`src/rtl/video_dsdac_out.sv`:
```
// Analogue-video output stage: a binomial FIR smooths the strobed composite samples,
// then a 1-bit delta-sigma modulator (order 1 or 2) runs on every clock of the same domain.
module video_dsdac_out #(
  parameter int C_DAT_W     = 10,
  parameter int C_FIR_ORDER = 2,
  parameter int C_DS_ORDER  = 1
) (
  input  logic               CK_i,
  input  logic               XAR_i,
  input  logic               CK_EE_i,
  input  logic [C_DAT_W-1:0] DATs_i,
  input  logic               MUTE_i,
  output logic [C_DAT_W-1:0] FIR_DATs_o,
  output logic               QQ_o
);

  localparam int C_SUM_W = C_DAT_W + C_FIR_ORDER;
  localparam logic [C_DAT_W-1:0] C_MID = {1'b1, {(C_DAT_W-1){1'b0}}};

  if (C_DAT_W < 6 || C_DAT_W > 16) begin : g_bad_dat_w
    $error("video_dsdac_out: C_DAT_W must be 6..16");
  end
  if (C_FIR_ORDER < 0 || C_FIR_ORDER > 3) begin : g_bad_fir_order
    $error("video_dsdac_out: C_FIR_ORDER must be 0..3");
  end
  if (C_DS_ORDER != 1 && C_DS_ORDER != 2) begin : g_bad_ds_order
    $error("video_dsdac_out: C_DS_ORDER must be 1 or 2");
  end

  function automatic int binom(input int n, input int k);
    int r = 1;
    for (int i = 0; i < k; i++) r = r * (n - i) / (i + 1);
    return r;
  endfunction

  // w_tap[0] is the incoming sample, w_tap[k] is delay register D[k-1].
  logic [C_DAT_W-1:0] w_tap [0:C_FIR_ORDER];
  assign w_tap[0] = DATs_i;

  for (genvar gi = 1; gi <= C_FIR_ORDER; gi++) begin : g_tap
    logic [C_DAT_W-1:0] r_d;
    always_ff @(posedge CK_i or negedge XAR_i) begin
      if (!XAR_i)       r_d <= '0;
      else if (CK_EE_i) r_d <= w_tap[gi-1];
    end
    assign w_tap[gi] = r_d;
  end

  logic [C_SUM_W-1:0] w_sum;
  always_comb begin
    w_sum = '0;
    for (int k = 0; k <= C_FIR_ORDER; k++)
      w_sum = w_sum + C_SUM_W'(binom(C_FIR_ORDER, k)) * C_SUM_W'(w_tap[k]);
  end

  logic [C_DAT_W-1:0] r_fir;
  always_ff @(posedge CK_i or negedge XAR_i) begin
    if (!XAR_i)       r_fir <= '0;
    else if (CK_EE_i) r_fir <= C_DAT_W'(w_sum >> C_FIR_ORDER);
  end
  assign FIR_DATs_o = r_fir;

  logic [C_DAT_W-1:0] w_x;
  assign w_x = MUTE_i ? C_MID : r_fir;

  if (C_DS_ORDER == 1) begin : g_ds1
    logic [C_DAT_W-1:0] r_acc;
    logic               r_qq;
    logic [C_DAT_W:0]   w_acc_next;

    // The carry out of the modulo-2^W accumulate is the output bit.
    assign w_acc_next = {1'b0, r_acc} + {1'b0, w_x};

    always_ff @(posedge CK_i or negedge XAR_i) begin
      if (!XAR_i) begin
        r_acc <= '0;
        r_qq  <= 1'b0;
      end else begin
        r_acc <= w_acc_next[C_DAT_W-1:0];
        r_qq  <= w_acc_next[C_DAT_W];
      end
    end
    assign QQ_o = r_qq;
  end else begin : g_ds2
    localparam int C_I_W  = C_DAT_W + 4;
    localparam int C_E_W  = C_DAT_W + 6;
    localparam int C_IMAX = (1 << (C_I_W - 1)) - 1;
    localparam int C_IMIN = -(1 << (C_I_W - 1));
    localparam int C_XLO  = 1 << (C_DAT_W - 4);
    localparam int C_XHI  = (1 << C_DAT_W) - C_XLO;
    localparam logic signed [C_E_W-1:0] C_EMAX = C_E_W'(C_IMAX);
    localparam logic signed [C_E_W-1:0] C_EMIN = C_E_W'(C_IMIN);
    localparam logic signed [C_E_W-1:0] C_EFB  = C_E_W'(1 << C_DAT_W);

    function automatic logic signed [C_I_W-1:0] sat(input logic signed [C_E_W-1:0] v);
      if (v > C_EMAX)      return C_I_W'(C_IMAX);
      else if (v < C_EMIN) return C_I_W'(C_IMIN);
      else                 return v[C_I_W-1:0];
    endfunction

    logic signed [C_I_W-1:0] r_i1, r_i2;
    logic                    r_qq;
    logic [C_DAT_W-1:0]      w_xc;
    logic signed [C_E_W-1:0] w_fb, w_i1_sum, w_i2_sum;
    logic signed [C_I_W-1:0] w_i1_new, w_i2_new;

    // Keeping X away from the rails keeps the second-order loop stable.
    assign w_xc = (w_x < C_DAT_W'(C_XLO)) ? C_DAT_W'(C_XLO) :
                  (w_x > C_DAT_W'(C_XHI)) ? C_DAT_W'(C_XHI) : w_x;
    assign w_fb     = r_qq ? C_EFB : '0;
    assign w_i1_sum = $signed(C_E_W'(r_i1)) + $signed(C_E_W'(w_xc)) - w_fb;
    assign w_i1_new = sat(w_i1_sum);
    assign w_i2_sum = $signed(C_E_W'(r_i2)) + $signed(C_E_W'(w_i1_new)) - w_fb;
    assign w_i2_new = sat(w_i2_sum);

    always_ff @(posedge CK_i or negedge XAR_i) begin
      if (!XAR_i) begin
        r_i1 <= '0;
        r_i2 <= '0;
        r_qq <= 1'b0;
      end else begin
        r_i1 <= w_i1_new;
        r_i2 <= w_i2_new;
        r_qq <= ~w_i2_new[C_I_W-1];
      end
    end
    assign QQ_o = r_qq;
  end

endmodule

```
`config.mk`:
```
export PLATFORM = asap7
export DESIGN_NAME = video_dsdac_out
export DESIGN_NICKNAME = d
export VERILOG_FILES = /design/src/rtl/video_dsdac_out.sv
export SDC_FILE = /design/constraint.sdc
export NUM_CORES = 1
export LEC_CHECK = 0
export BUFFER_PORTS_ARGS = -buffer_cell BUFx3_ASAP7_75t_R
export CAP_MARGIN = 20
export CORE_MARGIN = 1
export CORE_UTILIZATION = 35
export CORNER = TC
export DETAILED_ROUTE_END_ITERATION = 10
export SKIP_CTS_REPAIR_TIMING = 1
export SYNTH_ARGS = -nofsm -noshare
export SYNTH_HDL_FRONTEND = slang
export SYNTH_SLANG_ARGS = --single-unit
```
`constraint.sdc`:
```
# times in ps, capacitances in fF
create_clock -name CK_i -period 550 [get_ports CK_i]
set_clock_uncertainty 10 [all_clocks]
set_input_delay 0 -clock CK_i [delete_from_list [all_inputs] [get_ports CK_i]]
set_output_delay 0 -clock CK_i [all_outputs]
set_load 0.5 [all_outputs]
```
==> metrics, run 1 <==
status=finished with violations; violated checks=hold timing; Num CTS Buffers=5; Antenna Nets Post-Route=0; final setup TNS=0 ps; clock-pin slew on the worst setup and hold paths=25 ps; depth of the CTS H-tree=2; Hold Path Class=input pin to asynchronous set/reset pin; M4 WL=between 30 and 40 µm; Final Max Tran Viols=0; Setup Viol. Count Final=0; Period minus WS final=approximately 460 ps; R2R setup slack=around 88 ps; vias in the first global route=2396; normalized max-slew margin=0.421; clk sinks=41; Final period util=0.840; RePlAce Congestion=0.507; GRT Util Overall=0.0503; MaxCap Viol Count=0; Seq cells post-synth=41; Critical-path top delay cell=DFFASRHQNx1; maximum root-to-sink buffer count=2; Die Span Y=12.9 µm; first-pass GRT wire length=1100 µm; CTS tree=done; GR Overflow Total=0; Top FF cell, synth=DFFASRHQNx1; RSZ-0062 raised after global routing=no; Synth top area share=0.376; Synth cell types=36; vias per inst=around 5.8; M3 wire len=330 µm; post-synth top area cell=DFFASRHQNx1; Critical Path AT=491 ps; commonest cells after routing, fill and taps aside=INVx1, DFFASRHQNx1, TIEHIx1, BUFx2; Core Util, Final=0.433; CP Launch Point=FIR_DATs_o[0]; final hold slack=-6.08 ps; core area=about 110 µm²; Compound-Gate Fraction of Synth Area=0.186; Place WS=87.1 ps; Leak=29.9 nW; ant diodes=0; share of layout cells above drive strength 1=0.392; Clock power frac=0.114; Critical Path, Cell by Cell=OR3x1, FAx1, OA211x2, AO221x1, FAx1, AO221x1, OA21x2, OA21x2, AOI211x1, OR3x1, XNOR2x1; Req. time, crit path=578 ps; Post-synth ARST share=1.00; Detailed Place HPWL=483 µm; wire length on M2=278 µm; largest family of logic cells by synthesized area=compound AO/OA/AOI/OAI gates; initial DRC count=44; Largest stage delay, worst path=73 ps; die width=12.9 µm; internal power=0.298 mW; Initial Util=0.364; reg2reg start=FIR_DATs_o[0]; Syn-to-layout area delta=19.0%; Simple-Gate Fraction of Synth Area=0.161; NetSw=0.176 mW; I/O pin total=25; Adder-Cell Fraction of Synth Area=0.0958; CP Launch Type=flip-flop; Total Routed Length=roughly 660 µm; top post-synthesis cells by area=DFFASRHQNx1, XNOR2x2, FAx1; final worst slack=between 80 and 90 ps; WL per Instance=1.45 µm; Reg power frac=0.330; clock latency on the worst-skew pair=~56 ps; VDD IR max=about 4.2 mV; count of buffers from port buffering=24; # nets final=405; CTS root buf=BUFx4; FMAX=2160 MHz; drt first pass iters=3; critical path type=flip-flop to flip-flop; worst-margin pin slew=185 ps; largest net degree at the start of global routing=43; die area=roughly 170 µm²; Fin. Hold Viols=18; power per cell area=just under 10000 mW/mm²; Gate power share=0.556; Ys Warns=1; Syn Area/Cell=0.142 µm²; routed via count=2626; Seq/Total Area, Yosys=0.376; Net Sw Frac=0.372; row cnt=39; Remaining DRCs=0; xor and xnor area share after synthesis=0.106; endpoint class of the critical path=flip-flop; Cells after Synth=about 290; cell area after synthesis=just over 40 µm²; most common cell after layout, fill and taps aside=INVx1; CP Max Fanout=4
final cells by class:
class                           instances  area, µm²
Timing Repair Buffer                   51       4.07
Multi-Input combinational cell        191       22.7
Tie cell                               41       1.79
Sequential cell                        41       15.5
Tap cell                               78       2.27
Clock buffer                            6      0.714
Fill cell                             591       64.5
Clock inverter                          1     0.0729
Inverter                               47       2.11
sequential cells by signal, summed over array words and instances (netlist names):
signal       flops
g_tap.r_d       20
FIR_DATs_o      10
g_ds1.r_acc     10
QQ_o             1
critical path, delay by kind of cell, from the launching register on:
kind                       cells  cell delay (ps)
adders and majority gates      2               86
DFF                            1               73
xor gates and xnor gates       1               22
AOI/OAI and AO/OA              6              185
and+or+nand+nor                2               68
worst paths after layout:
check                                   to  depth (start not counted)
min in group CK_i            FIR_DATs_o[5]                          3
hold / removal              g_ds1.r_acc[3]                          3
setup reg to reg            g_ds1.r_acc[9]                         11
hold reg to reg            g_tap[2].r_d[9]                          1
setup / recovery            g_ds1.r_acc[9]                         11
max in group asynchronous  g_tap[1].r_d[4]                          3
cells in the mapped netlist, drive strengths merged (2+ instances only):
cell type,count
AND2,19
AND3,2
AO21,24
AO221,2
AOI21,4
AOI211,6
BUF,12
DFFASRHQN,41
FA,13
INV,47
MAJ,10
NAND2,16
NOR2,13
NOR3,2
OA21,18
OA211,4
OA22,2
OAI21,4
OR2,10
OR3,8
XNOR2,20
XOR2,7
per-layer routing:
metal / share of wire / up-vias / track usage
M1: - / 1033 / -
M3: 0.50 / 90 / 0.102
M2: 0.42 / 1488 / 0.117
M7: 0 / - / 0
M6: 0 / 0 / 0
M4: 0.059 / 15 / 0.0145
M5: 0.021 / 0 / 0.0125
stage by stage:
stage                     total power [mW]  area [µm²]  instances
after floorplan                      0.388        43.1        332
after global placement               0.418        46.5        422
after detailed placement             0.421        46.5        422
after CTS                            0.475        47.3        429
after global routing                 0.495        49.3        456
final                                0.474        49.3        456
kinds of logic (layout without fill, tap and decap cells):
family | count (synthesis) | count (layout)
fa+ha+maj | 23 | 23
compound gates | 68 | 68
simple gates | 73 | 73
flops | 41 | 41
buf+inv | 59 | 105
other cells | 1 | 41
xor+xnor | 27 | 27
power by group through the flow:
stage	Sequential, mW	Clock, mW	Combinational, mW
3_5_place_dp	0.159	0	0.261
6_report	0.156	0.0541	0.264
4_1_cts	0.157	0.0555	0.262
3_3_place_gp	0.159	0	0.260
5_1_grt	0.159	0.0582	0.278
2_1_floorplan	0.147	0	0.242
Power figures use the tool's default switching activity.
==> inputs of run 2 (changes only) <==
==> constraint.sdc (replaced) <==
# times in ps, capacitances in fF
create_clock -name CK_i -period 390 [get_ports CK_i]
set_clock_uncertainty 10 [all_clocks]
set_input_delay 0 -clock CK_i [delete_from_list [all_inputs] [get_ports CK_i]]
set_output_delay 0 -clock CK_i [all_outputs]
set_load 0.5 [all_outputs]
==> run 2 against run 1 <==
Against the previous run:
- the flow finishes with violations (hold timing, setup timing)
- via count grew 3.6%
- die area is the same
- final area is 4.4% higher
- register-to-register slack got worse by 140 ps
- critical endpoint unchanged
- largest power group unchanged
==> metrics, run 2 (same netlist as run 1, synthesis figures left out) <==
endpoint class of the critical path=flip-flop; drt first pass iters=3 (unchanged); ant diodes=0 (unchanged); depth of the CTS H-tree=2 (unchanged); Largest stage delay, worst path=69 ps (-4 ps); count of buffers from port buffering=24 (unchanged); die width=12.9 µm (unchanged); final hold slack=-7.55 ps (-1.46 ps); Core Util, Final=0.452 (+0.0192); Clock power frac=0.105 (-0.009); core area=114 µm² (unchanged); critical path type=flip-flop to flip-flop; status=finished with violations; NetSw=0.260 mW (+47%); violated checks=hold timing, setup timing; CTS root buf=BUFx4; die area=166 µm² (unchanged); Fin. Hold Viols=18 (unchanged); Num CTS Buffers=5 (unchanged); initial DRC count=57 (+30%); clk sinks=41 (unchanged); maximum root-to-sink buffer count=2 (unchanged); vias per inst=5.63 (-2.2%); Total Routed Length=695 µm (+4.8%); commonest cells after routing, fill and taps aside=BUFx3, INVx1, DFFASRHQNx1, TIEHIx1, BUFx2; CP Launch Type=flip-flop; Period minus WS final=443 ps (-19.2 ps); largest net degree at the start of global routing=43 (unchanged); share of layout cells above drive strength 1=0.440 (+0.0480); FMAX=2260 MHz (+4.3%); Final period util=1.14 (+0.296); MaxCap Viol Count=0 (unchanged); most common cell after layout, fill and taps aside=BUFx3; Remaining DRCs=0 (unchanged); Req. time, crit path=420 ps (-159 ps); clock latency on the worst-skew pair=58 ps (about the same); Critical Path AT=473 ps (-18 ps); CTS tree=done; reg2reg path depth=12 (+1); first-pass GRT wire length=1120 µm (+2.0%); WL per Instance=1.44 µm (-1.0%); fin area=51.4 µm² (+4.4%); Hold Path Class=input pin to asynchronous set/reset pin; Reg power frac=0.311 (-0.019); vias in the first global route=2492 (+4.0%); GR Overflow Total=0 (unchanged); routed via count=2720 (+3.6%); Die Span Y=12.9 µm (unchanged); power per cell area=13600 mW/mm² (+42%); Leak=32.5 nW (+8.7%); Most flops, register=g_tap.r_d; Detailed Place HPWL=497 µm (+2.8%); Initial Util=0.364 (unchanged); normalized max-slew margin=0.404 (-0.0173); CP Max Fanout=4 (unchanged); power consumption=0.702 mW (+48%); Critical Path, Cell by Cell=OR3x1, FAx1, BUFx3, AND3x1, AO221x1, FAx1, AO221x1, OA21x2, OA211x2, NOR3x1, OR3x1, XNOR2x1; I/O pin total=25 (unchanged); VDD IR max=6.58 mV (+55%); RePlAce Congestion=0.507 (about the same); Final Max Tran Viols=0 (unchanged); Antenna Nets Post-Route=0 (unchanged); row cnt=39 (unchanged); Setup Viol. Count Final=2 (+2); worst-margin pin slew=191 ps (+5.55 ps); Net Sw Frac=0.371 (-0.00125); GRT Util Overall=0.0514 (+0.00116); Area after DPL=47.4 µm² (+2.0%); internal power=0.441 mW (+48%); Place WS=-58.5 ps (-146 ps); Critical-path top delay cell=DFFASRHQNx1; final worst slack=-53.0 ps (-141 ps); RSZ-0062 raised after global routing=yes; Gate power share=0.584 (+0.028); Syn-to-layout area delta=24.3%; clock-pin slew on the worst setup and hold paths=26 ps (about the same); # nets final=431 (+6.4%); max reg flops=20 (unchanged)
-- run 2: stage by stage --
stage,instances,TNS (ps)
2_1_floorplan,332,-61.2
3_3_place_gp,433,-143
3_5_place_dp,433,-176
4_1_cts,441,-202
5_1_grt,483,-117
6_report,483,-90.1
-- run 2: power by group through the flow --
| stage | Combinational (mW) | Sequential [mW] | Clock, mW |
|---|---|---|---|
| after floorplan | 0.341 | 0.207 | 0 |
| after global placement | 0.388 | 0.221 | 0 |
| after detailed placement | 0.391 | 0.222 | 0 |
| after CTS | 0.392 | 0.218 | 0.0746 |
| after global routing | 0.430 | 0.222 | 0.0790 |
| final | 0.410 | 0.218 | 0.0736 |
-- run 2: final timing paths --
path | start | endpoint | slack [ps]
worst min register to register | g_tap[2].r_d[9] | g_tap[2].r_d[9] | 52
worst min-delay path | XAR_i | g_ds1.r_acc[8] | -8
min in group CK_i | CK_EE_i | FIR_DATs_o[5] | -5
worst max register to register | g_ds1.r_acc[0] | g_ds1.r_acc[9] | -53
max in group asynchronous | XAR_i | g_tap[1].r_d[5] | 334
worst max-delay path | g_ds1.r_acc[0] | g_ds1.r_acc[9] | -53
-- run 2: layout make-up --
| cell class | instances | area, µm² |
|---|---|---|
| fillers | 622 | 62.3 |
| multi-input cells | 191 | 22.7 |
| flip-flops and latches | 41 | 15.5 |
| repair buffers | 77 | 6.27 |
| well taps | 78 | 2.27 |
| inverters | 47 | 2.14 |
| tie cells | 41 | 1.79 |
| clock buffers | 6 | 0.583 |
| clock inverters | 2 | 0.175 |
-- run 2: per-layer routing --
| layer | wire [µm] | track usage |
|---|---|---|
| M4 | 29 | 0.0145 |
| M5 | 14 | 0.0140 |
| M7 | 0 | 0 |
| M6 | 0 | 0 |
| M3 | 374 | 0.108 |
| M2 | 277 | 0.114 |
-- run 2: worst max-delay path: cells and delay by family, from the launching register on --
family | cells | cell delay, ps
DFF | 1 | 69
and+or+nand+nor | 4 | 102
buffers and inverters | 1 | 31
xor gates and xnor gates | 1 | 22
adders and majority gates | 2 | 74
AOI/OAI and AO/OA | 4 | 117
==> inputs of run 3 (changes only) <==
--- a/config.mk
+++ b/config.mk
@@ -5,12 +5,13 @@
 export SDC_FILE = /design/constraint.sdc
 export NUM_CORES = 1
 export LEC_CHECK = 0
-export BUFFER_PORTS_ARGS = -buffer_cell BUFx3_ASAP7_75t_R
 export CAP_MARGIN = 20
+export CORE_ASPECT_RATIO = 0.7
 export CORE_MARGIN = 1
 export CORE_UTILIZATION = 35
 export CORNER = TC
 export DETAILED_ROUTE_END_ITERATION = 10
+export DONT_BUFFER_PORTS = 1
 export SKIP_CTS_REPAIR_TIMING = 1
 export SYNTH_ARGS = -nofsm -noshare
 export SYNTH_HDL_FRONTEND = slang
==> run 3 against run 2 <==
Against the previous run:
- the run still ends with hold timing, setup timing unresolved
- cell count up 2.5%
- global-route usage hardly changed
- sequential cell count unchanged
- clock power increased by 21%
- register-to-register slack better by 19 ps
- utilization rose by 0.46 points
- critical path type unchanged
==> metrics, run 3 (same netlist as run 1, synthesis figures left out) <==
Finished Layout Cells=495 (+2.5%); ant diodes=0 (unchanged); power consumption=0.767 mW (+9.3%); vias in the first global route=2244 (-10%); die width=15.0 µm (+16%); M3 wire len=341 µm (-8.8%); first-pass GRT wire length=1080 µm (-4.1%); CP Launch Point=g_ds1.r_acc[0]; Crit. path cell count=11 (-1); # nets final=455 (+5.6%); VDD IR max=3.18 mV (-52%); clk sinks=41 (unchanged); initial DRC count=77 (+35%); clock latency on the worst-skew pair=59 ps (+2 ps); share of layout cells above drive strength 1=0.473 (+0.0337); most common cell after layout, fill and taps aside=BUFx2; Fin. Hold Viols=4 (-14); Syn-to-layout area delta=27.5%; violated checks=hold timing, setup timing; Leak=34.0 nW (+4.7%); largest net degree at the start of global routing=43 (unchanged); row cnt=33 (-15%); CTS root buf=BUFx4; RePlAce Congestion=0.538 (+6.1%); die area=166 µm² (+0.41%); clock-pin slew on the worst setup and hold paths=25 ps (about the same); Largest stage delay, worst path=64 ps (-5 ps); commonest cells after routing, fill and taps aside=BUFx2, INVx1, DFFASRHQNx1, TIEHIx1, AO21x1; core area=115 µm² (+1.5%); Hold Path Class=input pin to flip-flop; Num CTS Buffers=5 (unchanged); drt first pass iters=4 (+1); Most flops, register=g_tap.r_d; CTS tree=done; maximum root-to-sink buffer count=2 (unchanged); endpoint class of the critical path=flip-flop; reg2reg path depth=11 (-1); Core Util, Final=0.457 (+0.00464); FMAX=2360 MHz (+4.5%); GR Overflow Total=0 (unchanged); final worst slack=-34.0 ps (+19.0 ps); Hold Crit Depth=3; Total Routed Length=706 µm (+1.6%); CP Max Fanout=4 (unchanged); Initial Util=0.358 (-0.00551); Detailed Place HPWL=491 µm (-1.1%); power per cell area=14500 mW/mm² (+6.6%); Period minus WS final=424 ps (-19.0 ps); vias per inst=5.84 (+3.7%); I/O pin total=25 (unchanged); Final period util=1.09 (-0.0486); count of buffers from port buffering=0 (-100%); final hold slack=-47.5 ps (-39.9 ps); Final Max Tran Viols=0 (unchanged); Remaining DRCs=0 (unchanged); routed via count=2892 (+6.3%); Critical Path AT=455 ps (-18 ps); max reg flops=20 (unchanged); Req. time, crit path=421 ps (about the same); reg2reg start=g_ds1.r_acc[0]; status=finished with violations; worst-margin pin slew=195 ps (+4.39 ps); wire length on M2=303 µm (+9.4%); HP Start=MUTE_i; normalized max-slew margin=0.390 (-0.0137); Die Span Y=11.1 µm (-14%); CP Launch Type=flip-flop; M4 WL=42 µm (+45%); CP top delay family=compound AO/OA/AOI/OAI gates; Setup Viol. Count Final=2 (unchanged); RSZ-0062 raised after global routing=yes; crit path buf inv count=0 (-1); WL per Instance=1.43 µm (-0.88%); GRT Util Overall=0.0509 (-0.000497); Post-Place Cells=398 (-8.1%); Critical Path, Cell by Cell=OR3x1, FAx1, OA211x2, AO221x1, FAx1, AO221x1, OA21x2, OA21x2, NOR3x1, OR3x1, XNOR2x1; depth of the CTS H-tree=2 (unchanged); Critical-path top delay cell=DFFASRHQNx1; MaxCap Viol Count=0 (unchanged); Antenna Nets Post-Route=0 (unchanged); critical path type=flip-flop to flip-flop
==> run 3: cell count changes in the layout (fill, tap and decap cells not counted) <==
cell / previous run / this run
BUFx10: 0 / 1
BUFx2: 33 / 78
BUFx3: 45 / 23
BUFx8: 0 / 1
INVx1: 43 / 42
INVx2: 3 / 4
INVx3: 1 / 0
==> run 3: layout make-up <==
type | count | area [µm²]
Clock buffer | 7 | 0.889
Clock inverter | 1 | 0.102
Fill cell | 593 | 62.7
Inverter | 47 | 2.16
Multi-Input combinational cell | 191 | 22.7
Sequential cell | 41 | 15.5
Tap cell | 66 | 1.92
Tie cell | 41 | 1.79
Timing Repair Buffer | 101 | 7.70
==> run 3: per-stage QoR <==
| stage | setup WS (ps) | TNS (ps) | instance area, µm² | hold slack [ps] |
|---|---|---|---|---|
| after global placement | -28.2 | -91.1 | 45.1 | -29.7 |
| final | -34.0 | -53.4 | 52.8 | -47.5 |
| after CTS | -36.4 | -153 | 46.1 | -97.9 |
| after global routing | -45.9 | -144 | 52.8 | -48.9 |
| after detailed placement | -35.8 | -117 | 45.1 | -30.0 |
| after floorplan | -47.7 | -61.2 | 43.1 | -31.2 |
==> run 3: where the power goes <==
part           switching (mW)  internal, mW
clock                  0.0452        0.0441
combinational           0.179         0.282
sequential             0.0467         0.171
==> run 3: routing by layer <==
layer,GRT usage,share of wire,vias up
M2,0.121,0.43,1650
M7,0,0,-
M1,-,-,1134
M5,0.0162,0.025,0
M6,0,0,0
M4,0.0213,0.059,24
M3,0.0923,0.48,84
==> run 3: tightest hold or removal path, cell delays in order <==
cell      delay [ps]
AOI211x1           8
OR3x1             18
XNOR2x1           10
==> run 3: path summary, 6_finish.rpt <==
path | to | slack, ps
min reg2reg | g_tap[2].r_d[9] | 53
max | g_ds1.r_acc[9] | -34
min | g_ds1.r_acc[9] | -47
max reg2reg | g_ds1.r_acc[9] | -34
min in group asynchronous | g_ds1.r_acc[8] | 3
max in group asynchronous | g_tap[2].r_d[3] | 318
